$ cat config.mk
export PLATFORM = asap7
export DESIGN_NAME = nand_exerciser
export DESIGN_NICKNAME = d
export VERILOG_FILES = /design/src/rtl/nand_exerciser.sv
export SDC_FILE = /design/constraint.sdc
export NUM_CORES = 1
export LEC_CHECK = 0
export ABC_AREA = 1
export BUFFER_PORTS_ARGS = -buffer_cell BUFx2_ASAP7_75t_R
export CORE_UTILIZATION = 48
export CORNER = TC
export CTS_CLUSTER_DIAMETER = 50
export CTS_CLUSTER_SIZE = 12
export DETAILED_ROUTE_END_ITERATION = 6
export PLACE_DENSITY = 0.7
export SKIP_LAST_GASP = 1
export SLEW_MARGIN = 20
export SYNTH_ARGS = -nofsm -noshare
export SYNTH_HDL_FRONTEND = slang
export SYNTH_SLANG_ARGS = --single-unit
$ cat constraint.sdc
# times in ps, capacitances in fF
create_clock -name clk -period 310 [get_ports clk]
set_input_delay 46.5 -clock clk [delete_from_list [all_inputs] [get_ports clk]]
set_output_delay 46.5 -clock clk [all_outputs]
set_load 10 [all_outputs]
$ cat src/rtl/nand_exerciser.sv
// nand_exerciser: sweeps the four input vectors of a 2-input NAND under test,
// waits a configurable settle time per vector, samples the response and
// accumulates mismatch statistics across single or looped sweeps.
module nand_exerciser #(
  parameter int SETTLE_CYCLES = 2
) (
  input  logic       clk,
  input  logic       rst,
  input  logic       start,
  input  logic       loop,
  input  logic       resp_y,
  output logic       stim_a,
  output logic       stim_b,
  output logic       busy,
  output logic       done,
  output logic       pass,
  output logic [7:0] err_count,
  output logic [3:0] fail_vec,
  output logic [7:0] sweep_count
);

  typedef enum logic [2:0] {
    IDLE,
    DRIVE,
    SETTLE,
    SAMPLE,
    DONE
  } state_t;

  // Terminal value of the settle counter; unused when SETTLE_CYCLES is 0.
  localparam logic [3:0] SETTLE_LAST =
    (SETTLE_CYCLES > 0) ? 4'(SETTLE_CYCLES - 1) : 4'd0;

  state_t     state;
  state_t     state_nxt;
  logic [1:0] idx;
  logic [1:0] idx_inc;
  logic [3:0] settle_cnt;
  logic       mismatch;
  logic [7:0] err_nxt;

  assign idx_inc = idx + 2'd1;

  // The response is only looked at in SAMPLE; stim is stable there because
  // it was registered on entry to DRIVE.
  assign mismatch = (state == SAMPLE) && (resp_y != ~(stim_a & stim_b));

  // Saturating error count including the vector currently being sampled.
  assign err_nxt = (mismatch && (err_count != 8'hFF)) ? err_count + 8'd1
                                                      : err_count;

  // Next-state decode for the sweep sequencer.
  always_comb begin
    // NOTE: default assigned first so no path leaves state_nxt unassigned,
    // which would otherwise infer a latch.
    state_nxt = state;
    case (state)
      IDLE:    if (start) state_nxt = DRIVE;
      DRIVE:   state_nxt = (SETTLE_CYCLES == 0) ? SAMPLE : SETTLE;
      SETTLE:  if (settle_cnt == SETTLE_LAST) state_nxt = SAMPLE;
      SAMPLE:  state_nxt = (idx == 2'd3) ? DONE : DRIVE;
      DONE:    state_nxt = loop ? DRIVE : IDLE;
      default: state_nxt = IDLE;
    endcase
  end

  // State register plus all registered outputs and sweep statistics.
  always_ff @(posedge clk) begin
    // NOTE: non-blocking assignments throughout so every register samples
    // the pre-edge values, independent of statement order.
    if (rst) begin
      state       <= IDLE;
      idx         <= 2'd0;
      settle_cnt  <= 4'd0;
      stim_a      <= 1'b0;
      stim_b      <= 1'b0;
      busy        <= 1'b0;
      done        <= 1'b0;
      pass        <= 1'b0;
      err_count   <= 8'd0;
      fail_vec    <= 4'd0;
      sweep_count <= 8'd0;
    end else begin
      state <= state_nxt;
      busy  <= (state_nxt != IDLE);
      done  <= (state_nxt == DONE);
      case (state)
        IDLE: begin
          if (start) begin
            idx         <= 2'd0;
            stim_a      <= 1'b0;
            stim_b      <= 1'b0;
            pass        <= 1'b0;
            err_count   <= 8'd0;
            fail_vec    <= 4'd0;
            sweep_count <= 8'd0;
          end
        end
        DRIVE: begin
          settle_cnt <= 4'd0;
        end
        SETTLE: begin
          settle_cnt <= settle_cnt + 4'd1;
        end
        SAMPLE: begin
          err_count <= err_nxt;
          if (mismatch) fail_vec[idx] <= 1'b1;
          if (idx != 2'd3) begin
            // Next vector goes out on the edge that enters DRIVE.
            idx    <= idx_inc;
            stim_a <= idx_inc[0];
            stim_b <= idx_inc[1];
          end else begin
            // Sweep result is visible during the DONE cycle itself.
            pass        <= (err_nxt == 8'd0);
            sweep_count <= sweep_count + 8'd1;
          end
        end
        DONE: begin
          // Restart the vector order for a looped sweep, or park stim at 00.
          idx    <= 2'd0;
          stim_a <= 1'b0;
          stim_b <= 1'b0;
        end
        default: ;
      endcase
    end
  end

endmodule

==> impl_metrics.json, run 1 <==
{
  "place_congestion": 0.529,
  "reg2regPathDepth": 9,
  "setup_ws_ps": 28.0,
  "dr_total_vias": 1870,
  "track_usage": 0.0680,
  "routedWlPerCell_um": 1.50,
  "cts_tree": "done",
  "die_h_um": 9.42,
  "core_area_um2": 53.5,
  "reg2reg_from": "state[1]",
  "nets": 263,
  "insertion_delay_ps": 51,
  "holdBufCountCts": 0,
  "synth.distinct_cells": 29,
  "rows": 27,
  "worstSetupEndpointType": "flip-flop",
  "critical_path_required_ps": 348,
  "die_w_um": 9.42,
  "grt_pass1_vias": 1694,
  "synth_area_um2": 26.4,
  "synth.ff_latch_count": 31,
  "critPathArrivalTime_ps": 320,
  "drv_cap": 0,
  "syn_avg_cell_area_um2": 0.118,
  "slew_headroom": 0.588,
  "tns_ps": 0,
  "drv_slew": 0,
  "viasPerCell": 5.97,
  "worst_pin_slew_ps": 132,
  "placed_area_um2": 29.9,
  "htree_num_levels": 2,
  "hold_viol": 0,
  "ir_drop_mv": 1.63,
  "first_pass_iters": 3,
  "timing.hold.ws_ps": 20.2,
  "die-area_um2": 88.7,
  "post_cts_resized": 0,
  "antenna_cells": 0,
  "fmax_mhz": 3550,
  "drtIter0Drc": 30,
  "cts_sinks": 31,
  "grt_max_degree": 19,
  "syn_to_final_growth_pct": 15.5,
  "ff2ff_setup_slack_ps": 28,
  "hold_path.class": "primary input to flip-flop",
  "clock_path_buffers": 2,
  "worstSetupPathType": "flip-flop to flip-flop",
  "io_pins": 30,
  "startpoint": "state[1]",
  "wirelength_um": 470,
  "period_needed_ps": 282,
  "start_util": 0.493,
  "crit_path_max_fanout": 7,
  "p_per_area_nw_per_um2": 7320,
  "reg2reg_to": "pass",
  "ys_seq_area_frac": 0.342,
  "hpwlAfterDp_um": 366,
  "portBuffers": 29,
  "fin_crit_sh": 0.910,
  "final_area_um2": 30.5,
  "grt_pass1_wl_um": 754,
  "fin_skew_ps": 5.08,
  "drive_gt1_frac": 0.301,
  "cts.clk_slew.worst_paths_ps": 32,
  "postCtsSetupBuffers": 0,
  "outcome": "completed",
  "grt_setup_unrepaired": "false",
  "startpoint_type": "flip-flop",
  "overflow": 0,
  "syn_nets": 228,
  "cts_root_buffer": "BUFx2",
  "place_ws_ps": 28.4,
  "p_leak_nw": 28.2,
  "drc_errors": 0,
  "cp-endpoint": "pass",
  "cts_inserted_buffers": 5,
  "syn_inst": 223,
  "setup_viol": 0,
  "antenna_left": 0,
  "yosysWarnings": 1
}
## critical path: stages, from the launching register on
cell	delay [ps]
DFFHQNx1	75
NOR2x1	29
NAND2x2	27
AOI21x1	45
AOI21x1	20
AOI21x1	21
NAND2x1	15
NOR2x1	15
NAND2x1	11
AOI21x1	12
## layout make-up
cell class	instances	area, um^2
Fill cell	319	23.0
Multi-Input combinational cell	139	14.6
Sequential cell	31	9.04
Timing Repair Buffer	33	2.46
Inverter	48	2.23
Tap cell	54	1.57
Clock buffer	6	0.437
Clock inverter	2	0.146
## routing by layer
metal / global-route usage / part of all wire / vias up / wire length [um]
M7: 0 / 0 / - / 0
M5: 0.0263 / 0.036 / 0 / 17
M1: - / - / 790 / -
M2: 0.152 / 0.40 / 978 / 186
M3: 0.125 / 0.49 / 78 / 232
M4: 0.0289 / 0.072 / 24 / 34
M6: 0 / 0 / 0 / 0
## layout by cell type (no fill, tap or decap), drive strengths merged, types with 2 or more instances in the layout
cell type / netlist / final
AO32: 8 / 8
NOR3: 3 / 3
DFFHQN: 31 / 31
OA211: 4 / 4
OAI21: 9 / 9
AO21: 7 / 7
XOR2: 5 / 5
OR3: 7 / 7
INV: 48 / 50
AOI21: 19 / 19
AO22: 2 / 2
AND2: 10 / 10
NOR2: 27 / 27
NAND2: 17 / 17
OA21: 6 / 6
AND3: 11 / 11
BUF: 5 / 39
## worst min-delay path by stage
| stage | endpoint | start | cells after the start | slack, ps |
|---|---|---|---|---|
| 2_1_floorplan | fail_vec[2] | fail_vec[2] | 1 | 52 |
| 3_3_place_gp | fail_vec[2] | fail_vec[2] | 1 | 54 |
| 3_5_place_dp | fail_vec[2] | fail_vec[2] | 1 | 54 |
| 4_1_cts | pass | rst | 2 | 19 |
| 5_1_grt | pass | rst | 2 | 16 |
| 6_report | pass | rst | 2 | 20 |
## stage by stage
stage | utilization | total power [mW] | cells
2_1_floorplan | - | 0.159 | 223
3_3_place_gp | 0.559 | 0.163 | 305
5_1_grt | 0.570 | 0.230 | 313
4_1_cts | 0.570 | 0.225 | 313
6_report | 0.570 | 0.223 | 313
3_5_place_dp | 0.559 | 0.163 | 305
## cells by family after synthesis
group                  count (synthesis)  synth area share
AND/OR/NAND/NOR                       78             0.285
XOR/XNOR                               5            0.0304
flip-flops                            31             0.342
AO/OA/AOI/OAI                         56             0.238
buffers and inverters                 53             0.104
## sequential cells by signal (all words and copies together) (netlist names), 2 cells and up
register and cells:
fail_vec 4, settle_cnt 4, err_count 8, state 2
sweep_count 8
## synthesized netlist by cell type
| library cell | count | share of area |
|---|---|---|
| AND2x2 | 10 | 0.033 |
| AND3x1 | 11 | 0.036 |
| AND4x2 | 1 | 0.0044 |
| AO21x1 | 7 | 0.023 |
| AO22x1 | 2 | 0.0099 |
| AO32x1 | 8 | 0.035 |
| AOI21x1 | 19 | 0.084 |
| AOI22x1 | 1 | 0.0055 |
| BUFx2 | 2 | 0.0055 |
| BUFx3 | 1 | 0.0033 |
| BUFx6f | 2 | 0.011 |
| DFFHQNx1 | 31 | 0.34 |
| INVx1 | 42 | 0.070 |
| INVx2 | 4 | 0.0088 |
| INVx3 | 1 | 0.0028 |
| INVx4 | 1 | 0.0033 |
| NAND2x1 | 16 | 0.053 |
| NAND2x2 | 1 | 0.0055 |
| NAND3x1 | 1 | 0.0061 |
| NOR2x1 | 24 | 0.079 |
| NOR2x2 | 3 | 0.017 |
| NOR3x1 | 2 | 0.012 |
| NOR3x2 | 1 | 0.011 |
| OA211x2 | 4 | 0.018 |
| OA21x2 | 6 | 0.023 |
| OAI21x1 | 9 | 0.040 |
| OR3x1 | 7 | 0.023 |
| OR4x1 | 1 | 0.0039 |
| XOR2x2 | 5 | 0.030 |
## where the power goes
group,total (mW),switching [mW],internal (mW)
clock,0.0651,0.0429,0.0222
sequential,0.124,0.00297,0.121
combinational,0.0338,0.0235,0.0103
total,0.223,0.0693,0.154
(Power assumes the default switching activity.)
==> run 2, diff against run 1 <==
- CORE_MARGIN: default -> 0.75
==> run 2 against run 1 <==
  * Cell count increased by 0.32%
  * Fmax about the same
  * Clock skew decreased by 0.34 ps
  * Sequential cell count unchanged
  * Clock power increased by 17%
  * Via count decreased by 1.4%
  * Critical endpoint unchanged
==> impl_metrics.json, run 2 (synthesis results as in run 1) <==
{
  "dr_total_vias": 1844,
  "hold_path.class": "primary input to flip-flop",
  "slew_headroom": 0.615,
  "largestRegisters": "err_count x8, sweep_count x8",
  "die_h_um": 8.92,
  "timing.hold.ws_ps": 21.5,
  "holdBufCountCts": 0,
  "first_pass_iters": 2,
  "fin_crit_sh": 0.909,
  "fmax_mhz": 3550,
  "nets": 265,
  "routedWlPerCell_um": 1.43,
  "drv_slew": 0,
  "fillers": 315,
  "p_leak_nw": 28.8,
  "syn_to_final_growth_pct": 16.6,
  "track_usage": 0.0753,
  "reg2reg_to": "pass",
  "p_per_area_nw_per_um2": 7600,
  "crit_top_cell": "AOI21x1",
  "cts_inserted_buffers": 5,
  "worstSetupEndpointType": "flip-flop",
  "path_delay_family": "compound AO/OA/AOI/OAI gates",
  "htree_num_levels": 2,
  "hpwlAfterDp_um": 355,
  "mostFrequentLayoutCells": "INVx1 (42), BUFx2 (34), DFFHQNx1 (31)",
  "grt_max_degree": 19,
  "hold_start": "rst",
  "m3_length_um": 211,
  "max_stage_delay_ps": 75,
  "cts_tree": "done",
  "rows": 27,
  "ir_drop_mv": 1.80,
  "viasPerCell": 5.87,
  "wl_m2_um": 190,
  "drc_errors": 0,
  "io_pins": 30,
  "reg2regPathDepth": 9,
  "period_needed_ps": 282,
  "antenna_left": 0,
  "cp_cell_sequence": "NOR2x1 > NAND2x2 > AOI21x1 > AOI21x1 > AOI21x1 > NAND2x1 > NOR2x1 > NAND2x1 > AOI21x1",
  "startpoint_type": "flip-flop",
  "critical_path_required_ps": 347,
  "cts_sinks": 31,
  "postCtsSetupBuffers": 0,
  "clock_path_buffers": 2,
  "fin_skew_ps": 4.74,
  "antenna_cells": 0,
  "final_common_cell": "INVx1",
  "start_util": 0.490,
  "die_w_um": 8.92,
  "core_area_um2": 53.9,
  "drive_gt1_frac": 0.304,
  "hold_viol": 0,
  "overflow": 0,
  "reg2reg_from": "state[0]",
  "tns_ps": 0,
  "worst_pin_slew_ps": 123,
  "crit_path_max_fanout": 6,
  "min_to": "pass",
  "place_congestion": 0.561,
  "cts_root_buffer": "BUFx2",
  "setup_viol": 0,
  "ff2ff_setup_slack_ps": 28,
  "slowest_stage": "DFFHQNx1",
  "cts.clk_slew.worst_paths_ps": 30,
  "post_cts_resized": 0,
  "drv_cap": 0,
  "crit_buf_inv": 0,
  "outcome": "completed",
  "grt_setup_unrepaired": "false",
  "critPathArrivalTime_ps": 319,
  "final_util": 0.571,
  "route.m4.wl_um": 33,
  "die-area_um2": 79.5,
  "min_path_cells": 2,
  "grt_pass1_wl_um": 760,
  "portBuffers": 29,
  "worstSetupPathType": "flip-flop to flip-flop",
  "wirelength_um": 449,
  "insertion_delay_ps": 50,
  "grt_pass1_vias": 1790,
  "drtIter0Drc": 21
}
[run 2: cell types whose count changed in the layout (fill, tap and decap cells not counted)]
cell    delta
BUFx2      -1
BUFx4f     +1
BUFx10     +1
BUFx3      +2
INVx3      -2
[run 2: worst max-delay path by stage]
| stage | startpoint | to | slack (ps) | depth (start not counted) |
|---|---|---|---|---|
| after floorplan | done | pass | 33 | 10 |
| after global placement | state[0] | pass | 28 | 9 |
| after detailed placement | state[1] | pass | 26 | 9 |
| after CTS | state[0] | pass | 26 | 9 |
| after global routing | state[0] | pass | 12 | 9 |
| final | state[0] | pass | 28 | 9 |
[run 2: worst reg2reg max path, stage delays in order, from the launching register on]
cell	delay (ps)
DFFHQNx1	75
NOR2x1	28
NAND2x2	25
AOI21x1	46
AOI21x1	22
AOI21x1	23
NAND2x1	14
NOR2x1	13
NAND2x1	11
AOI21x1	12
[run 2: layout make-up]
cell class                      instances  area, um^2  area share
Timing Repair Buffer                   35        2.64      0.0857
Clock buffer                            7       0.685      0.0223
Multi-Input combinational cell        139        14.6       0.475
Inverter                               48        2.23      0.0724
Tap cell                               54        1.57      0.0511
Sequential cell                        31        9.04       0.294
[run 2: layer usage]
metal,GRT usage,up-vias,part of all wire
M2,0.176,951,0.42
M5,0.0253,0,0.031
M4,0.0289,22,0.073
M1,-,792,-
M6,0,0,0
M7,0,-,0
M3,0.138,79,0.47
[run 2: per-stage QoR]
step / cells / total power [mW] / setup WS (ps) / area, um^2
final: 314 / 0.234 / 28.1 / 30.8
after global placement: 307 / 0.163 / 27.7 / 30.1
after CTS: 314 / 0.234 / 26.1 / 30.8
after detailed placement: 307 / 0.163 / 26.2 / 30.1
after floorplan: 223 / 0.159 / 33.4 / 26.4
after global routing: 314 / 0.241 / 11.6 / 30.8
[run 2: power breakdown]
part | total [mW] | leakage, nW | internal [mW] | switching, mW
clock | 0.0759 | 0.784 | 0.0358 | 0.0401
sequential | 0.125 | 6.82 | 0.121 | 0.00318
combinational | 0.0335 | 21.2 | 0.0104 | 0.0231
==> run 3, diff against run 2 <==
- ABC_AREA: 1 -> default
- PLACE_DENSITY: 0.7 -> 0.71
==> run 3 against run 2 <==
  * Fmax down 2.5%
  * Core utilization up 1.8 points
  * Sequential share of layout area up 1.1 points
  * Total power down 0.59%
  * Sequential power about the same
  * Critical endpoint unchanged
  * Largest cell class unchanged
  * Largest power group unchanged
==> impl_metrics.json, run 3 <==
{
  "grt_max_degree": 14,
  "routedWlPerCell_um": 1.43,
  "syn_inst": 203,
  "largestRegisters": "err_count x8, sweep_count x8",
  "pwr-share-comb": 0.147,
  "track_usage": 0.0736,
  "route.m4.wl_um": 27,
  "timing.hold.ws_ps": 27.7,
  "cts_sinks": 31,
  "synth.area.top_cells": "DFFHQNx1 (36%), INVx1 (5.8%), OR3x1 (5.3%), OA21x2 (4.9%), AO21x1 (4.2%)",
  "cts_inserted_buffers": 5,
  "synth_commonest_cells": "INVx1 (33), DFFHQNx1 (31), OR3x1 (15)",
  "synth_most_common_cell": "INVx1",
  "mostFrequentLayoutCells": "BUFx2 (36), INVx1 (33), DFFHQNx1 (31)",
  "synth.ff_latch_count": 31,
  "drive_gt1_frac": 0.377,
  "p_switching_mw": 0.0616,
  "outcome": "completed",
  "grt_pass1_wl_um": 725,
  "reg2regPathDepth": 6,
  "place_congestion": 0.502,
  "p_leak_nw": 28.4,
  "dr_total_vias": 1803,
  "drc_errors": 0,
  "hpwlAfterDp_um": 329,
  "io_pins": 30,
  "drv_slew": 0,
  "crit_path_max_fanout": 8,
  "die-area_um2": 76.0,
  "critPathArrivalTime_ps": 339,
  "setup_viol": 0,
  "final_common_cell": "BUFx2",
  "wirelength_um": 423,
  "p_per_area_nw_per_um2": 7840,
  "drv_cap": 0,
  "insertion_delay_ps": 51,
  "ir_drop_mv": 2.09,
  "wl_m2_um": 173,
  "antenna_left": 0,
  "yosysWarnings": 1,
  "start_util": 0.496,
  "min_to": "sweep_count[7]",
  "synth.top_cell.area_share": 0.362,
  "reg2reg_from": "stim_b",
  "antenna_cells": 0,
  "grt_pass1_vias": 1761,
  "viasPerCell": 6.09,
  "p_seq_frac": 0.531,
  "slew_headroom": 0.768,
  "drtIter0Drc": 34,
  "synth.distinct_cells": 29,
  "worstSetupPathType": "flip-flop to flip-flop",
  "startpoint_type": "flip-flop",
  "post_cts_resized": 0,
  "die_w_um": 8.72,
  "fin_crit_sh": 0.933,
  "synth_area_um2": 25.0,
  "grt_setup_unrepaired": "false",
  "htree_num_levels": 2,
  "cts_tree": "done",
  "clock_path_buffers": 2,
  "worstSetupEndpointType": "flip-flop",
  "ys_async_sr_fraction": 0,
  "hold_start": "rst",
  "critical_path_required_ps": 359,
  "min_path_cells": 2,
  "core_area_um2": 50.4,
  "reg2reg_to": "pass",
  "synth_top_cell_by_area": "DFFHQNx1",
  "rows": 26,
  "ys_seq_area_frac": 0.362,
  "postCtsSetupBuffers": 0,
  "hold_viol": 0,
  "period_needed_ps": 289,
  "intPower_mw": 0.171,
  "m3_length_um": 206,
  "hold_path.class": "primary input to flip-flop",
  "syn_to_final_growth_pct": 18.7,
  "p_clk_frac": 0.322,
  "holdBufCountCts": 0,
  "cts.clk_slew.worst_paths_ps": 30,
  "cts_root_buffer": "BUFx2",
  "fin_skew_ps": 5.04,
  "overflow": 0,
  "syn_avg_cell_area_um2": 0.123,
  "syn_nets": 208,
  "worst_pin_slew_ps": 74.4,
  "ff2ff_setup_slack_ps": 21,
  "die_h_um": 8.72,
  "first_pass_iters": 3,
  "nets": 248,
  "portBuffers": 29,
  "synth_ff_type": "DFFHQNx1",
  "p_total_mw": 0.233,
  "fmax_mhz": 3460,
  "swShare": 0.265
}
run 3: changes by cell type in the layout (fill, tap and decap cells not counted), sizes merged, moves of 4 or more:
cell    before  now
INV         48   34
OR3          7   15
AO21         7   12
OR2          0    9
AO32         8    3
AOI211       0    6
BUF         42   51
AOI21       19    9
XOR2         5    1
OAI21        9    3
NOR2        27   12
NAND2       17    5
OA21         6   12
run 3: worst max path at each step:
stage	from	endpoint	slack (ps)	cells after the start
5_1_grt	stim_b	pass	12	6
2_1_floorplan	done	pass	-3	8
3_3_place_gp	stim_b	pass	27	6
4_1_cts	stim_b	pass	20	6
3_5_place_dp	stim_b	pass	24	6
6_report	stim_b	pass	21	6
run 3: area by class of cell:
type,count,area [um^2]
tap,52,1.52
inverter,34,1.52
clock buffer,8,0.714
timing repair buffer,43,3.34
multi-input combinational,128,13.5
sequential,31,9.04
fill,308,20.7
run 3: cells by family after synthesis:
group | Yosys count | synth area share
buffers and inverters | 44 | 0.0963
XOR/XNOR | 2 | 0.0128
AND/OR/NAND/NOR | 71 | 0.272
AO/OA/AOI/OAI | 55 | 0.257
flip-flops | 31 | 0.362
run 3: per-stage QoR:
stage | cell area (um^2) | setup slack [ps] | utilization | setup TNS [ps] | std cells
after floorplan | 25.0 | -3.39 | - | -3.39 | 203
after global placement | 29.0 | 26.5 | 0.574 | 0 | 288
after detailed placement | 29.0 | 24.2 | 0.574 | 0 | 288
after CTS | 29.7 | 20.0 | 0.588 | 0 | 296
after global routing | 29.7 | 11.7 | 0.588 | 0 | 296
final | 29.7 | 20.9 | 0.588 | 0 | 296
run 3: power by group through the flow:
| stage | Combinational (mW) | Sequential [mW] | Clock [mW] |
|---|---|---|---|
| floorplan | 0.0297 | 0.128 | 0 |
| global placement | 0.0340 | 0.129 | 0 |
| detailed placement | 0.0341 | 0.129 | 0 |
| CTS | 0.0343 | 0.123 | 0.0761 |
| global route | 0.0360 | 0.124 | 0.0798 |
| finish | 0.0342 | 0.123 | 0.0749 |
run 3: worst max-delay path, stage by stage, from the launching register on:
cell,delay [ps]
DFFHQNx1,68
OA21x2,30
OR5x1,53
OR2x2,40
OA211x2,39
OA221x2,37
OA21x2,24
run 3: routing by layer:
layer | GRT usage | up-vias | part of all wire
M4 | 0.0258 | 24 | 0.064
M2 | 0.157 | 941 | 0.41
M5 | 0.0287 | 0 | 0.038
M3 | 0.146 | 67 | 0.49
M6 | 0 | 0 | 0
M1 | - | 771 | -
M7 | 0 | - | 0
